### src/rtl/count_seq_monitor.sv
// Consumer-side checker for a free-running up-counter bus: predicts prev+1 on every
// enabled sample, locks after a run of good steps, then reports errors, wraps and restarts.
module count_seq_monitor #(
    parameter int WIDTH         = 4,
    parameter int LOCK_COUNT    = 2,
    parameter int ERR_CNT_WIDTH = 8
) (
    input  logic                     clk,
    input  logic                     reset,
    input  logic                     en,
    input  logic [WIDTH-1:0]         q_in,
    output logic                     locked,
    output logic                     err_pulse,
    output logic                     restart_pulse,
    output logic                     wrap_pulse,
    output logic [ERR_CNT_WIDTH-1:0] err_count
);

    typedef enum logic [1:0] {
        S_IDLE,
        S_ACQUIRE,
        S_LOCKED
    } state_t;

    localparam logic [WIDTH-1:0] MAX_VAL  = '1;
    localparam logic [4:0]       LOCK_TGT = 5'(LOCK_COUNT);

    state_t                   r_state, w_state_nxt;
    logic [WIDTH-1:0]         r_prev, w_prev_nxt, w_exp;
    logic [3:0]               r_run, w_run_nxt;
    logic [4:0]               w_run_inc;
    logic                     r_locked, r_err, r_restart, r_wrap;
    logic                     w_err_nxt, w_restart_nxt, w_wrap_nxt;
    logic [ERR_CNT_WIDTH-1:0] r_err_count, w_err_count_nxt;

    assign w_exp     = r_prev + WIDTH'(1);
    assign w_run_inc = {1'b0, r_run} + 5'd1;

    always_comb begin
        w_state_nxt     = r_state;
        w_prev_nxt      = r_prev;
        w_run_nxt       = r_run;
        w_err_nxt       = 1'b0;
        w_restart_nxt   = 1'b0;
        w_wrap_nxt      = 1'b0;
        w_err_count_nxt = r_err_count;
        if (en) begin
            w_prev_nxt = q_in;
            case (r_state)
                S_IDLE: begin
                    w_run_nxt   = 4'd0;
                    w_state_nxt = S_ACQUIRE;
                end
                S_ACQUIRE: begin
                    if (q_in == w_exp) begin
                        w_run_nxt = w_run_inc[3:0];
                        if (w_run_inc == LOCK_TGT) w_state_nxt = S_LOCKED;
                    end else begin
                        w_run_nxt = 4'd0;
                    end
                end
                S_LOCKED: begin
                    if (q_in == w_exp) begin
                        w_wrap_nxt = (r_prev == MAX_VAL);
                    end else if (q_in == '0) begin
                        // Upstream counter reset: legal, stay locked on the new origin
                        w_restart_nxt = 1'b1;
                    end else begin
                        w_err_nxt   = 1'b1;
                        w_run_nxt   = 4'd0;
                        w_state_nxt = S_ACQUIRE;
                        if (r_err_count != '1) w_err_count_nxt = r_err_count + ERR_CNT_WIDTH'(1);
                    end
                end
                default: w_state_nxt = S_IDLE;
            endcase
        end
    end

    always_ff @(posedge clk) begin
        if (reset) begin
            r_state     <= S_IDLE;
            r_prev      <= '0;
            r_run       <= 4'd0;
            r_locked    <= 1'b0;
            r_err       <= 1'b0;
            r_restart   <= 1'b0;
            r_wrap      <= 1'b0;
            r_err_count <= '0;
        end else begin
            r_state     <= w_state_nxt;
            r_prev      <= w_prev_nxt;
            r_run       <= w_run_nxt;
            r_locked    <= (w_state_nxt == S_LOCKED);
            r_err       <= w_err_nxt;
            r_restart   <= w_restart_nxt;
            r_wrap      <= w_wrap_nxt;
            r_err_count <= w_err_count_nxt;
        end
    end

    assign locked        = r_locked;
    assign err_pulse     = r_err;
    assign restart_pulse = r_restart;
    assign wrap_pulse    = r_wrap;
    assign err_count     = r_err_count;

endmodule

### config.mk
export PLATFORM = asap7
export DESIGN_NAME = count_seq_monitor
export DESIGN_NICKNAME = d
export VERILOG_FILES = /design/src/rtl/count_seq_monitor.sv
export SDC_FILE = /design/constraint.sdc
export NUM_CORES = 1
export LEC_CHECK = 0
export BUFFER_PORTS_ARGS = -buffer_cell BUFx4_ASAP7_75t_R
export CELL_PAD_IN_SITES_DETAIL_PLACEMENT = 1
export CELL_PAD_IN_SITES_GLOBAL_PLACEMENT = 1
export CORE_MARGIN = 1.5
export CORE_UTILIZATION = 49
export CORNER = BC
export DETAILED_ROUTE_END_ITERATION = 6
export PLACE_DENSITY = 0.95
export SLEW_MARGIN = 30
export SYNTH_ARGS = -nofsm -noshare
export SYNTH_HDL_FRONTEND = slang
export SYNTH_SLANG_ARGS = --single-unit
### constraint.sdc
# times in ps, capacitances in fF
create_clock -name clk -period 610 [get_ports clk]
set_clock_uncertainty 10 [all_clocks]
set_input_delay 61 -clock clk [delete_from_list [all_inputs] [get_ports clk]]
set_output_delay 61 -clock clk [all_outputs]
set_load 2 [all_outputs]
# ---- Word level (Yosys, flattened, before mapping)
# Cells that the tools add are included.
# Widths: inputs -> output; s select.
dict set report word_totals {
  register_bits 22
  inputBits 7
  output_inout_bits 12
  elab_cells 43
}
dict set report classes {
  add_sub_neg 3
  eq_ne 9
  muxes 12
  bitwise_logic 4
  reduce_logical 7
}
# cell n
set ops {}
lappend ops {{$mux 4} 3}
lappend ops {{$pmux 4 s3} 1}
lappend ops {{$mux 2} 5}
lappend ops {{$add 8x1->8 const B} 1}
lappend ops {{$ne 8x8->1 const B} 1}
lappend ops {{$reduce_or 4->1} 2}
lappend ops {{$pmux 2 s3} 1}
lappend ops {{$add 4x1->5 const B} 1}
lappend ops {{$eq 5x2->1 const B} 1}
lappend ops {{$reduce_and 5->1} 1}
lappend ops {{$add 4x1->4 const B} 1}
lappend ops {{$eq 2x2->1 const B} 2}
lappend ops {{$eq 4x4->1} 1}
lappend ops {{$eq 4x4->1 const B} 1}
lappend ops {{$logic_not 4->1} 1}
lappend ops {{$ne 2x2->1 const B} 2}
lappend ops {{$not 1->1} 4}
lappend ops {{$reduce_and 4->1} 1}
lappend ops {{$reduce_bool 3->1} 1}
lappend ops {{$eq 2x1->1 const B} 1}
lappend ops {{$logic_not 2->1} 1}
lappend ops {{$mux 1} 2}

# ---- Logic depth before layout (Yosys ltp)
# Gate-level depths: netlist of the first run.
dict set report logic_depth {
  ltp_word 7
  depth_mapped 7
}

# ---- Worst setup path after synthesis of the first run
# No wires, ideal clock.
dict set report synth_timing {
  kind {input to register}
  start {input q_in[3]}
  end {register r_err_count[4], in the netlist err_count[4]}
  setup_ps 10.1
  arrival_time_ps 201.2
  t_required_ps 589.9
  slack_ps 388.7
  path_stages 6
  n_path_buf 1
  path_cell_list {XNOR2x2 OR3x1 AO33x2 BUFx6f AO31x2 OA211x2}
}
dict set report synth_between {
  elab_chain_cells 3
  word_cells_on_any_way 5
}
# item line_no
set synth_lines {}
lappend synth_lines {{from (decl)} 11} ;# input logic [WIDTH-1:0] q_in,
lappend synth_lines {{$eq 4x4->1 or $logic_not 4->1 (tied branches)} {63, 65}}
lappend synth_lines {{$not 1->1 (no line)} n/a}
lappend synth_lines {{$reduce_and 5->1 (no line) *} n/a}
lappend synth_lines {{to (signal assigned)} 98} ;# r_err_count <= w_err_count_nxt;
lappend synth_lines {{to (decl)} 34} ;# logic [ERR_CNT_WIDTH-1:0] r_err_count, w_err_count_nxt;
# Every way passes the cells marked *; elsewhere a longest branch is shown, timed or not.
# A chain may end at the register's enable or synchronous reset.

# ---- Final worst setup path of the first run
dict set report layout_timing {
  start {register r_prev[0]}
  end {register r_run[3]}
}
dict set report layout_between {
  elab_chain_cells 4
  word_cells_on_any_way 6
}
# item line_no
set layout_lines {}
lappend layout_lines {{from (decl)} 29} ;# logic [WIDTH-1:0] r_prev, w_prev_nxt, w_exp;
lappend layout_lines {{from (signal assigned)} 92} ;# r_prev <= w_prev_nxt;
lappend layout_lines {{$add 4x1->4 *} 36} ;# assign w_exp = r_prev + WIDTH'(1);
lappend layout_lines {{$eq 4x4->1 *} {55, 63}}
lappend layout_lines {{$mux 4 or $ne 2x2->1 (tied branches)} n/a}
lappend layout_lines {{$pmux 4 s3 or $reduce_and 4->1 (tied branches)} n/a}
lappend layout_lines {{to (signal assigned)} 93} ;# r_run <= w_run_nxt;
lappend layout_lines {{to (decl)} 30} ;# logic [3:0] r_run, w_run_nxt;
# Marked as above.

==> results of run 1 <==
[per-stage QoR]
stage / util / total power, mW / std cells / instance area (µm²)
after floorplan: - / 0.0782 / 175 / 21.1
after global placement: 0.571 / 0.0796 / 228 / 23.2
after detailed placement: 0.571 / 0.0801 / 228 / 23.2
after CTS: 0.578 / 0.105 / 232 / 23.5
after global routing: 0.578 / 0.107 / 232 / 23.5
final: 0.578 / 0.105 / 232 / 23.5
[area by class of cell]
class,count,area share
multi-input combinational,116,0.530
inverter,26,0.0485
sequential,22,0.273
timing repair buffer,18,0.0783
clock inverter,1,0.00311
clock buffer,3,0.00932
tap,46,0.0572
[sequential cells by signal (all words and copies together), names as in the netlist]
name	cells
err_pulse	1
r_prev	4
r_run	4
locked	1
err_count	8
r_state	2
restart_pulse	1
wrap_pulse	1
[Yosys cell counts, types with 2 or more instances]
master    number
BUFx6f         3
DFFHQNx1      22
AO21x1        11
AND5x1         7
OA211x2        6
AO32x1         2
INVx1         26
AO31x2         2
NOR3x1         2
AND3x1        15
BUFx2          7
OA31x2         2
AOI221x1       2
OR3x1         13
OR2x2          3
OA21x2         4
NAND2x1       10
AO221x1        2
XOR2x2         2
OR4x1          7
AOI21x1        4
AND2x2         4
NOR2x1        10
[kinds of logic (layout without fill, tap and decap cells)]
logic type                Yosys count  count (layout)  synth area share
xor gates and xnor gates            3               3            0.0229
AOI/OAI and AO/OA                  40              40             0.239
buffers and inverters              37              48             0.105
and+or+nand+nor                    73              73             0.329
DFF                                22              22             0.305
[metal layers]
metal	routed length, µm	track usage
M6	0	0
M3	236	0.138
M4	34	0.0169
M5	14	0.0170
M2	160	0.124
M7	0	0
[cells in the final DEF (no fill, tap or decap), types with 3 or more instances in the layout]
cell type,instances
DFFHQNx1,22
OA211x2,6
BUFx2,3
OR4x1,7
AOI21x1,4
AND5x1,7
INVx1,26
AND3x1,15
AND2x2,4
BUFx4,18
OR3x1,13
OR2x2,3
OA21x2,4
NAND2x1,10
NOR2x1,10
AO21x1,11
[path summary, 6_finish.rpt]
path | end | slack, ps | startpoint
worst max-delay path | r_run[3] | 378 | r_prev[0]
worst min-delay path | err_count[7] | 28 | reset
worst max register to register | r_run[3] | 378 | r_prev[0]
worst min register to register | err_count[7] | 31 | err_count[7]
[power by group]
part | internal [mW] | switching [mW]
registers | 0.0554 | 0.00285
logic | 0.00890 | 0.0110
clock network | 0.00771 | 0.0187
total | 0.0720 | 0.0326
[worst max-delay path, cell delays in order (launching register included)]
cell and delay, ps:
DFFHQNx1 62, OR4x1 38, AO21x1 18, AO33x2 47, AO221x1 30, AOI221x1 11
==> results.sh, run 1 <==
export IMPL_syn_area_um2=21.1
export IMPL_initial_core_util=0.519
export IMPL_dr_total_vias=1629
export IMPL_placement_rows=23
export IMPL_io_pins=19
export IMPL_gp_congestion=0.520
export IMPL_cts_tree="done"
export IMPL_postCtsSetupRepairBufs=0
export IMPL_setup_ws_ps=378
export IMPL_critPathCaptureType="register"
export IMPL_netlist_instances=175
export IMPL_grt_max_degree=20
export IMPL_synth_top_area_frac=0.305
export IMPL_ir_drop_mv=1.29
export IMPL_slew_violations=0
export IMPL_ctsHoldBuffers=0
export IMPL_clock_sink_count=22
export IMPL_cp_arrival_ps=248
export IMPL_crit_type="register to register"
export IMPL_io_buffers=18
export IMPL_dominantRegCellSynth="DFFHQNx1"
export IMPL_hold_viol_final=0
export IMPL_syn2layout_area_growth_pct=11.4
export IMPL_insertedDiodeCount=0
export IMPL_ant_nets=0
export IMPL_wirelength_um=445
export IMPL_grt_pass1_vias=1676
export IMPL_overflow=0
export IMPL_seqCellArea_um2=6.42
export IMPL_cts_buffers=3
export IMPL_reg2reg_depth=5
export IMPL_cap_violations=0
export IMPL_pre_cts_ws_ps=367
export IMPL_dpl_hpwl_um=344
export IMPL_die_area_um2=91.3
export IMPL_ctsResizeCount=0
export IMPL_clk_pin_slew_ps=31
export IMPL_synth_area_top_cells="DFFHQNx1 30%, AND3x1 6.2%, INVx1 5.4%"
export IMPL_die_w_um=9.55
export IMPL_status="complete, no violations"
export IMPL_fin_nets=194
export IMPL_drive_gt1_frac=0.269
export IMPL_clk_latency_ps=37
export IMPL_wire_per_inst_um=1.92
export IMPL_multi_input_area_um2=12.4
export IMPL_synthesis_nets=182
export IMPL_root_buffer="BUFx2"
export IMPL_syn_mean_instance_area_um2=0.120
export IMPL_crit_path_max_fanout=16
export IMPL_max_slew_margin=0.732
export IMPL_finalCritPeriodShare=0.380
export IMPL_vias_per_cell=7.02
export IMPL_tightest_slew_ps=85.6
export IMPL_grt_pass1_wl_um=741
export IMPL_p_leak_nw=14.0
export IMPL_yosys_area_top_type="DFFHQNx1"
export IMPL_hold_ws_ps=27.5
export IMPL_ys_warn_count=1
export IMPL_fmax_ghz=4.31
export IMPL_rsz0062_at_grt="no"
export IMPL_fp_dieH_um=9.55
export IMPL_drt_iter0_drc=14
export IMPL_core_um2=40.6
export IMPL_synth_cell_types=32
export IMPL_finalCriticalPeriod_ps=232
export IMPL_cts_buffer_depth=2
export IMPL_hold_path_class="input pin to register"
export IMPL_cp_data_required_time_ps=626
export IMPL_ys_seq_elements=22
export IMPL_drc=0
export IMPL_fin_tns_setup_ps=0
export IMPL_cp_start_kind="register"
export IMPL_p_per_area_nw_per_um2=4460
export IMPL_first_pass_iters=3
export IMPL_grt_total_usage=0.0617
export IMPL_hold_depth=2
export IMPL_async_flop_share=0
export IMPL_synth_seq_area_share=0.305
export IMPL_setup_viol=0
export IMPL_fillers=299
export IMPL_h_tree_depth=1
(Power assumes the default switching activity.)
==> inputs of run 2 (changes only) <==
--- a/config.mk
+++ b/config.mk
@@ -9,10 +9,10 @@
 export CELL_PAD_IN_SITES_DETAIL_PLACEMENT = 1
 export CELL_PAD_IN_SITES_GLOBAL_PLACEMENT = 1
 export CORE_MARGIN = 1.5
-export CORE_UTILIZATION = 49
+export CORE_UTILIZATION = 41
 export CORNER = BC
 export DETAILED_ROUTE_END_ITERATION = 6
-export PLACE_DENSITY = 0.95
+export PLACE_DENSITY = 0.87
 export SLEW_MARGIN = 30
 export SYNTH_ARGS = -nofsm -noshare
 export SYNTH_HDL_FRONTEND = slang
==> constraint.sdc (replaced) <==
# times in ps, capacitances in fF
create_clock -name clk -period 193 [get_ports clk]
set_clock_uncertainty 10 [all_clocks]
set_input_delay 19.3 -clock clk [delete_from_list [all_inputs] [get_ports clk]]
set_output_delay 19.3 -clock clk [all_outputs]
set_load 2 [all_outputs]
==> results.sh, run 2 (synthesis gave the netlist of run 1 again) <==
export IMPL_status="complete, but fails checks"
export IMPL_violations="setup timing"
export IMPL_drt_iter0_drc=36
export IMPL_fin_tns_setup_ps=-140
export IMPL_clk_latency_ps=37
export IMPL_place_area_um2=25.3
export IMPL_drc=0
export IMPL_vias_per_cell=6.80
export IMPL_root_buffer="BUFx2"
export IMPL_overflow=0
export IMPL_grt_max_degree=14
export IMPL_grt_total_usage=0.0627
export IMPL_cts_buffer_depth=2
export IMPL_final_util=0.559
export IMPL_io_buffers=18
export IMPL_rsz0062_at_grt="yes"
export IMPL_cp_slowest_stage_delay_ps=51
export IMPL_drive_gt1_frac=0.429
export IMPL_first_pass_iters=3
export IMPL_path_buf_inv=0
export IMPL_finalCriticalPeriod_ps=210
export IMPL_final_cell_area_um2=28.0
export IMPL_setup_ws_ps=-16.6
export IMPL_cp_start_kind="register"
export IMPL_cts_buffers=3
export IMPL_p_leak_nw=18.8
export IMPL_grt_pass1_wl_um=844
export IMPL_layout_commonest_cell="BUFx3"
export IMPL_ant_nets=0
export IMPL_core_um2=50.0
export IMPL_largest_register_ff_count=8
export IMPL_final_cell_mix="27 x BUFx3, 26 x INVx1, 19 x DFFHQNx1, 18 x BUFx4, 14 x AND3x1"
export IMPL_slew_violations=0
export IMPL_wirelength_um=521
export IMPL_initial_core_util=0.421
export IMPL_die_w_um=10.2
export IMPL_crit_type="register to register"
export IMPL_fin_nets=232
export IMPL_critPathSlowestCell="DFFHQNx1"
export IMPL_fp_dieH_um=10.2
export IMPL_cts_tree="done"
export IMPL_wire_per_inst_um=1.89
export IMPL_tightest_slew_ps=59.6
export IMPL_fillers=379
export IMPL_clock_sink_count=22
export IMPL_hold_viol_final=0
export IMPL_finalCritPeriodShare=1.09
export IMPL_dpl_hpwl_um=349
export IMPL_clk_pin_slew_ps=30
export IMPL_setup_worst_path_start="r_prev[3]"
export IMPL_critPathCaptureType="register"
export IMPL_setup_viol=17
export IMPL_p_per_area_nw_per_um2=13000
export IMPL_fmax_ghz=4.77
export IMPL_cp_data_required_time_ps=211
export IMPL_hold_path_class="input pin to register"
export IMPL_critical_path_top_delay_family="compound AO/OA/AOI/OAI gates"
export IMPL_gp_congestion=0.514
export IMPL_crit_path_max_fanout=8
export IMPL_grt_pass1_vias=1793
export IMPL_cap_violations=0
export IMPL_insertedDiodeCount=0
export IMPL_h_tree_depth=1
export IMPL_cp_arrival_ps=228
export IMPL_crit_chain="XNOR2x2 > OR3x1 > AO33x2 > AO221x1 > AOI221x1"
export IMPL_dr_total_vias=1877
export IMPL_r2r_start="r_prev[3]"
export IMPL_ir_drop_mv=3.52
export IMPL_placement_rows=26
export IMPL_die_area_um2=103
export IMPL_max_slew_margin=0.814
export IMPL_hold_start="reset"
export IMPL_io_pins=19
export IMPL_syn2layout_area_growth_pct=32.8
run 2: cell count changes in the layout (fill, tap and decap cells not counted), moves of 3 or more:
cell	before	now
BUFx2	3	8
DFFHQNx2	0	3
BUFx6f	0	4
BUFx3	0	27
DFFHQNx1	22	19
run 2: metrics by stage:
step           hold WS (ps)  cells  total power, mW  worst slack, ps
2_1_floorplan          20.0    175            0.247            -17.6
3_3_place_gp           28.1    256            0.264            -18.3
3_5_place_dp           28.0    256            0.265            -21.8
4_1_cts               0.650    274            0.358            -13.3
5_1_grt                2.92    276            0.373            -21.8
6_report               2.48    276            0.363            -16.6
run 2: path summary, 6_finish.rpt:
check                 endpoint  slack, ps  depth (start not counted)
setup / recovery      r_run[3]        -17                          5
hold / removal        r_run[3]          2                          3
hold reg to reg   err_count[7]         30                          1
setup reg to reg      r_run[3]        -17                          5
run 2: cell type report:
| cell class | instances | area (µm²) | area share |
|---|---|---|---|
| clock buffers | 3 | 0.219 | 0.00782 |
| clock inverters | 1 | 0.0729 | 0.00261 |
| inverters | 26 | 1.14 | 0.0407 |
| multi-input cells | 118 | 13.4 | 0.480 |
| flip-flops and latches | 22 | 6.46 | 0.231 |
| well taps | 52 | 1.52 | 0.0542 |
| repair buffers | 54 | 5.15 | 0.184 |
run 2: what timing repair did:
item	CTS	global route
setup buffers	8	1
setup endpoints to repair	17	17
pin swaps	17	11
cloned	2	0
resized for setup	8	4
endpoints found under the hold margin	6	1
hold buffers	4	1
run 2: routing by layer:
layer | vias up | GRT usage | wire (µm) | part of all wire
M7 | - | 0 | 0 | 0
M6 | 0 | 0 | 0 | 0
M5 | 0 | 0.0129 | 12 | 0.023
M4 | 14 | 0.00801 | 41 | 0.079
M3 | 102 | 0.136 | 271 | 0.52
M2 | 1032 | 0.143 | 196 | 0.38
M1 | 729 | - | - | -
run 2: worst register-to-register path, stage by stage (launching register included):
cell	delay [ps]
DFFHQNx1	51
XNOR2x2	32
OR3x1	25
AO33x2	43
AO221x1	28
AOI221x1	11
run 2: power breakdown:
part	total [mW]	internal [mW]	switching, mW	leakage (nW)
clock network	0.0829	0.0244	0.0586	0.179
logic	0.0988	0.0496	0.0492	14.9
registers	0.181	0.176	0.00584	3.72
total	0.363	0.250	0.114	18.8
==> inputs of run 3 (changes only) <==
--- a/config.mk
+++ b/config.mk
@@ -12,7 +12,9 @@
 export CORE_UTILIZATION = 41
 export CORNER = BC
 export DETAILED_ROUTE_END_ITERATION = 6
+export GPL_TIMING_DRIVEN = 0
 export PLACE_DENSITY = 0.87
+export REMOVE_ABC_BUFFERS = 1
 export SLEW_MARGIN = 30
 export SYNTH_ARGS = -nofsm -noshare
 export SYNTH_HDL_FRONTEND = slang
==> results.sh, run 3 (synthesis gave the netlist of run 1 again) <==
export IMPL_cts_buffers=3
export IMPL_h_tree_depth=1
export IMPL_drc=0
export IMPL_drive_gt1_frac=0.369
export IMPL_clock_sink_count=22
export IMPL_syn2layout_area_growth_pct=24.1
export IMPL_p_clk_frac=0.218
export IMPL_fmax_ghz=4.68
export IMPL_p_sw_frac=0.300
export IMPL_dpl_hpwl_um=314
export IMPL_die_w_um=10.2
export IMPL_layout_commonest_cell="INVx1"
export IMPL_finalCritPeriodShare=1.11
export IMPL_cts_tree="done"
export IMPL_grt_total_usage=0.0603
export IMPL_vias_per_cell=6.71
export IMPL_ant_nets=0
export IMPL_wl_m3_um=252
export IMPL_m4WireLength_um=35
export IMPL_finalCriticalPeriod_ps=214
export IMPL_p_int_mw=0.238
export IMPL_fin_tns_setup_ps=-206
export IMPL_core_um2=50.0
export IMPL_wirelength_um=484
export IMPL_hold_path_class="input pin to register"
export IMPL_io_buffers=18
export IMPL_final_util=0.522
export IMPL_status="complete, but fails checks"
export IMPL_overflow=0
export IMPL_insertedDiodeCount=0
export IMPL_initial_core_util=0.421
export IMPL_root_buffer="BUFx2"
export IMPL_crit_type="register to register"
export IMPL_wirelength_m2_um=181
export IMPL_final_cell_mix="26 x INVx1, 19 x DFFHQNx1, 18 x BUFx4, 15 x AND3x1, 13 x OR3x1"
export IMPL_cap_violations=0
export IMPL_pre_cts_ws_ps=-30.8
export IMPL_die_area_um2=103
export IMPL_p_seq_frac=0.538
export IMPL_p_per_area_nw_per_um2=13000
export IMPL_power_switching_mw=0.102
export IMPL_hold_viol_final=0
export IMPL_setup_ws_ps=-20.6
export IMPL_setup_viol=16
export IMPL_slew_violations=0
export IMPL_grt_pass1_vias=1716
export IMPL_cp_start_kind="register"
export IMPL_fp_dieH_um=10.2
export IMPL_cp_arrival_ps=228
export IMPL_io_pins=19
export IMPL_fin_cells=258
export IMPL_p_leak_nw=16.8
export IMPL_cp_data_required_time_ps=208
export IMPL_ir_drop_mv=3.12
export IMPL_violations="setup timing"
export IMPL_drt_iter0_drc=41
export IMPL_cts_buffer_depth=2
export IMPL_placedCellCount=234
export IMPL_clk_pin_slew_ps=29
export IMPL_dr_total_vias=1732
export IMPL_critPathCaptureType="register"
export IMPL_gp_congestion=0.520
export IMPL_grt_max_degree=20
export IMPL_fin_nets=215
export IMPL_wire_per_inst_um=1.88
export IMPL_tightest_slew_ps=95.6
export IMPL_largest_register_ff_count=8
export IMPL_placement_rows=26
export IMPL_first_pass_iters=4
export IMPL_max_slew_margin=0.701
export IMPL_rsz0062_at_grt="yes"
export IMPL_crit_path_max_fanout=7
export IMPL_share_comb_of_total_power=0.243
export IMPL_grt_pass1_wl_um=798
export IMPL_clk_latency_ps=36
run 3: changes by cell type in the layout (fill, tap and decap cells not counted), sizes merged:
cell  before  now
AO33       2    1
INV       27   26
BUF       57   41
run 3: layer usage:
layer / vias to the layer above / global-route usage / share of wire
M7: - / 0 / 0
M1: 692 / - / -
M5: 0 / 0.0150 / 0.029
M2: 932 / 0.125 / 0.37
M6: 0 / 0 / 0
M3: 92 / 0.131 / 0.52
M4: 16 / 0.0184 / 0.072
run 3: stage by stage:
stage	hold slack [ps]	total power, mW	cell area (µm²)
after floorplan	4.03	0.237	20.0
after global placement	28.6	0.252	23.3
after detailed placement	29.0	0.253	23.3
after CTS	3.71	0.339	26.1
after global routing	3.63	0.347	26.1
final	4.32	0.340	26.1
run 3: power groups by stage:
stage                     registers [mW]  logic [mW]  clock network (mW)
final                              0.183      0.0826              0.0741
after global routing               0.183      0.0857              0.0784
after CTS                          0.183      0.0813              0.0752
after detailed placement           0.190      0.0624                   0
after global placement             0.190      0.0618                   0
after floorplan                    0.189      0.0472                   0
run 3: final timing paths:
| check | from | endpoint | slack (ps) | depth (start not counted) |
|---|---|---|---|---|
| setup / recovery | r_prev[2] | r_run[3] | -21 | 6 |
| setup reg to reg | r_prev[2] | r_run[3] | -21 | 6 |
| hold reg to reg | err_count[7] | err_count[7] | 29 | 1 |
| hold / removal | reset | r_run[3] | 4 | 3 |
run 3: final cells by class:
type	count	area, µm²
fill	366	23.9
multi-input combinational	117	13.1
sequential	22	6.46
timing repair buffer	38	3.69
tap	52	1.52
inverter	26	1.14
clock buffer	3	0.219
run 3: timing repair:
action	CTS	global route
setup buffers	15	0
hold buffers	5	0
resized for setup	10	1
pin swaps	16	1
setup endpoints to repair	18	16
cloned	1	0
hold endpoints to repair	5	0
run 3: worst max-delay path, stage by stage, from the launching register on:
cell      delay (ps)
DFFHQNx2          55
OR2x2             23
OR4x1             26
AO33x2            35
BUFx6f            17
AO221x1           22
AOI221x1          11
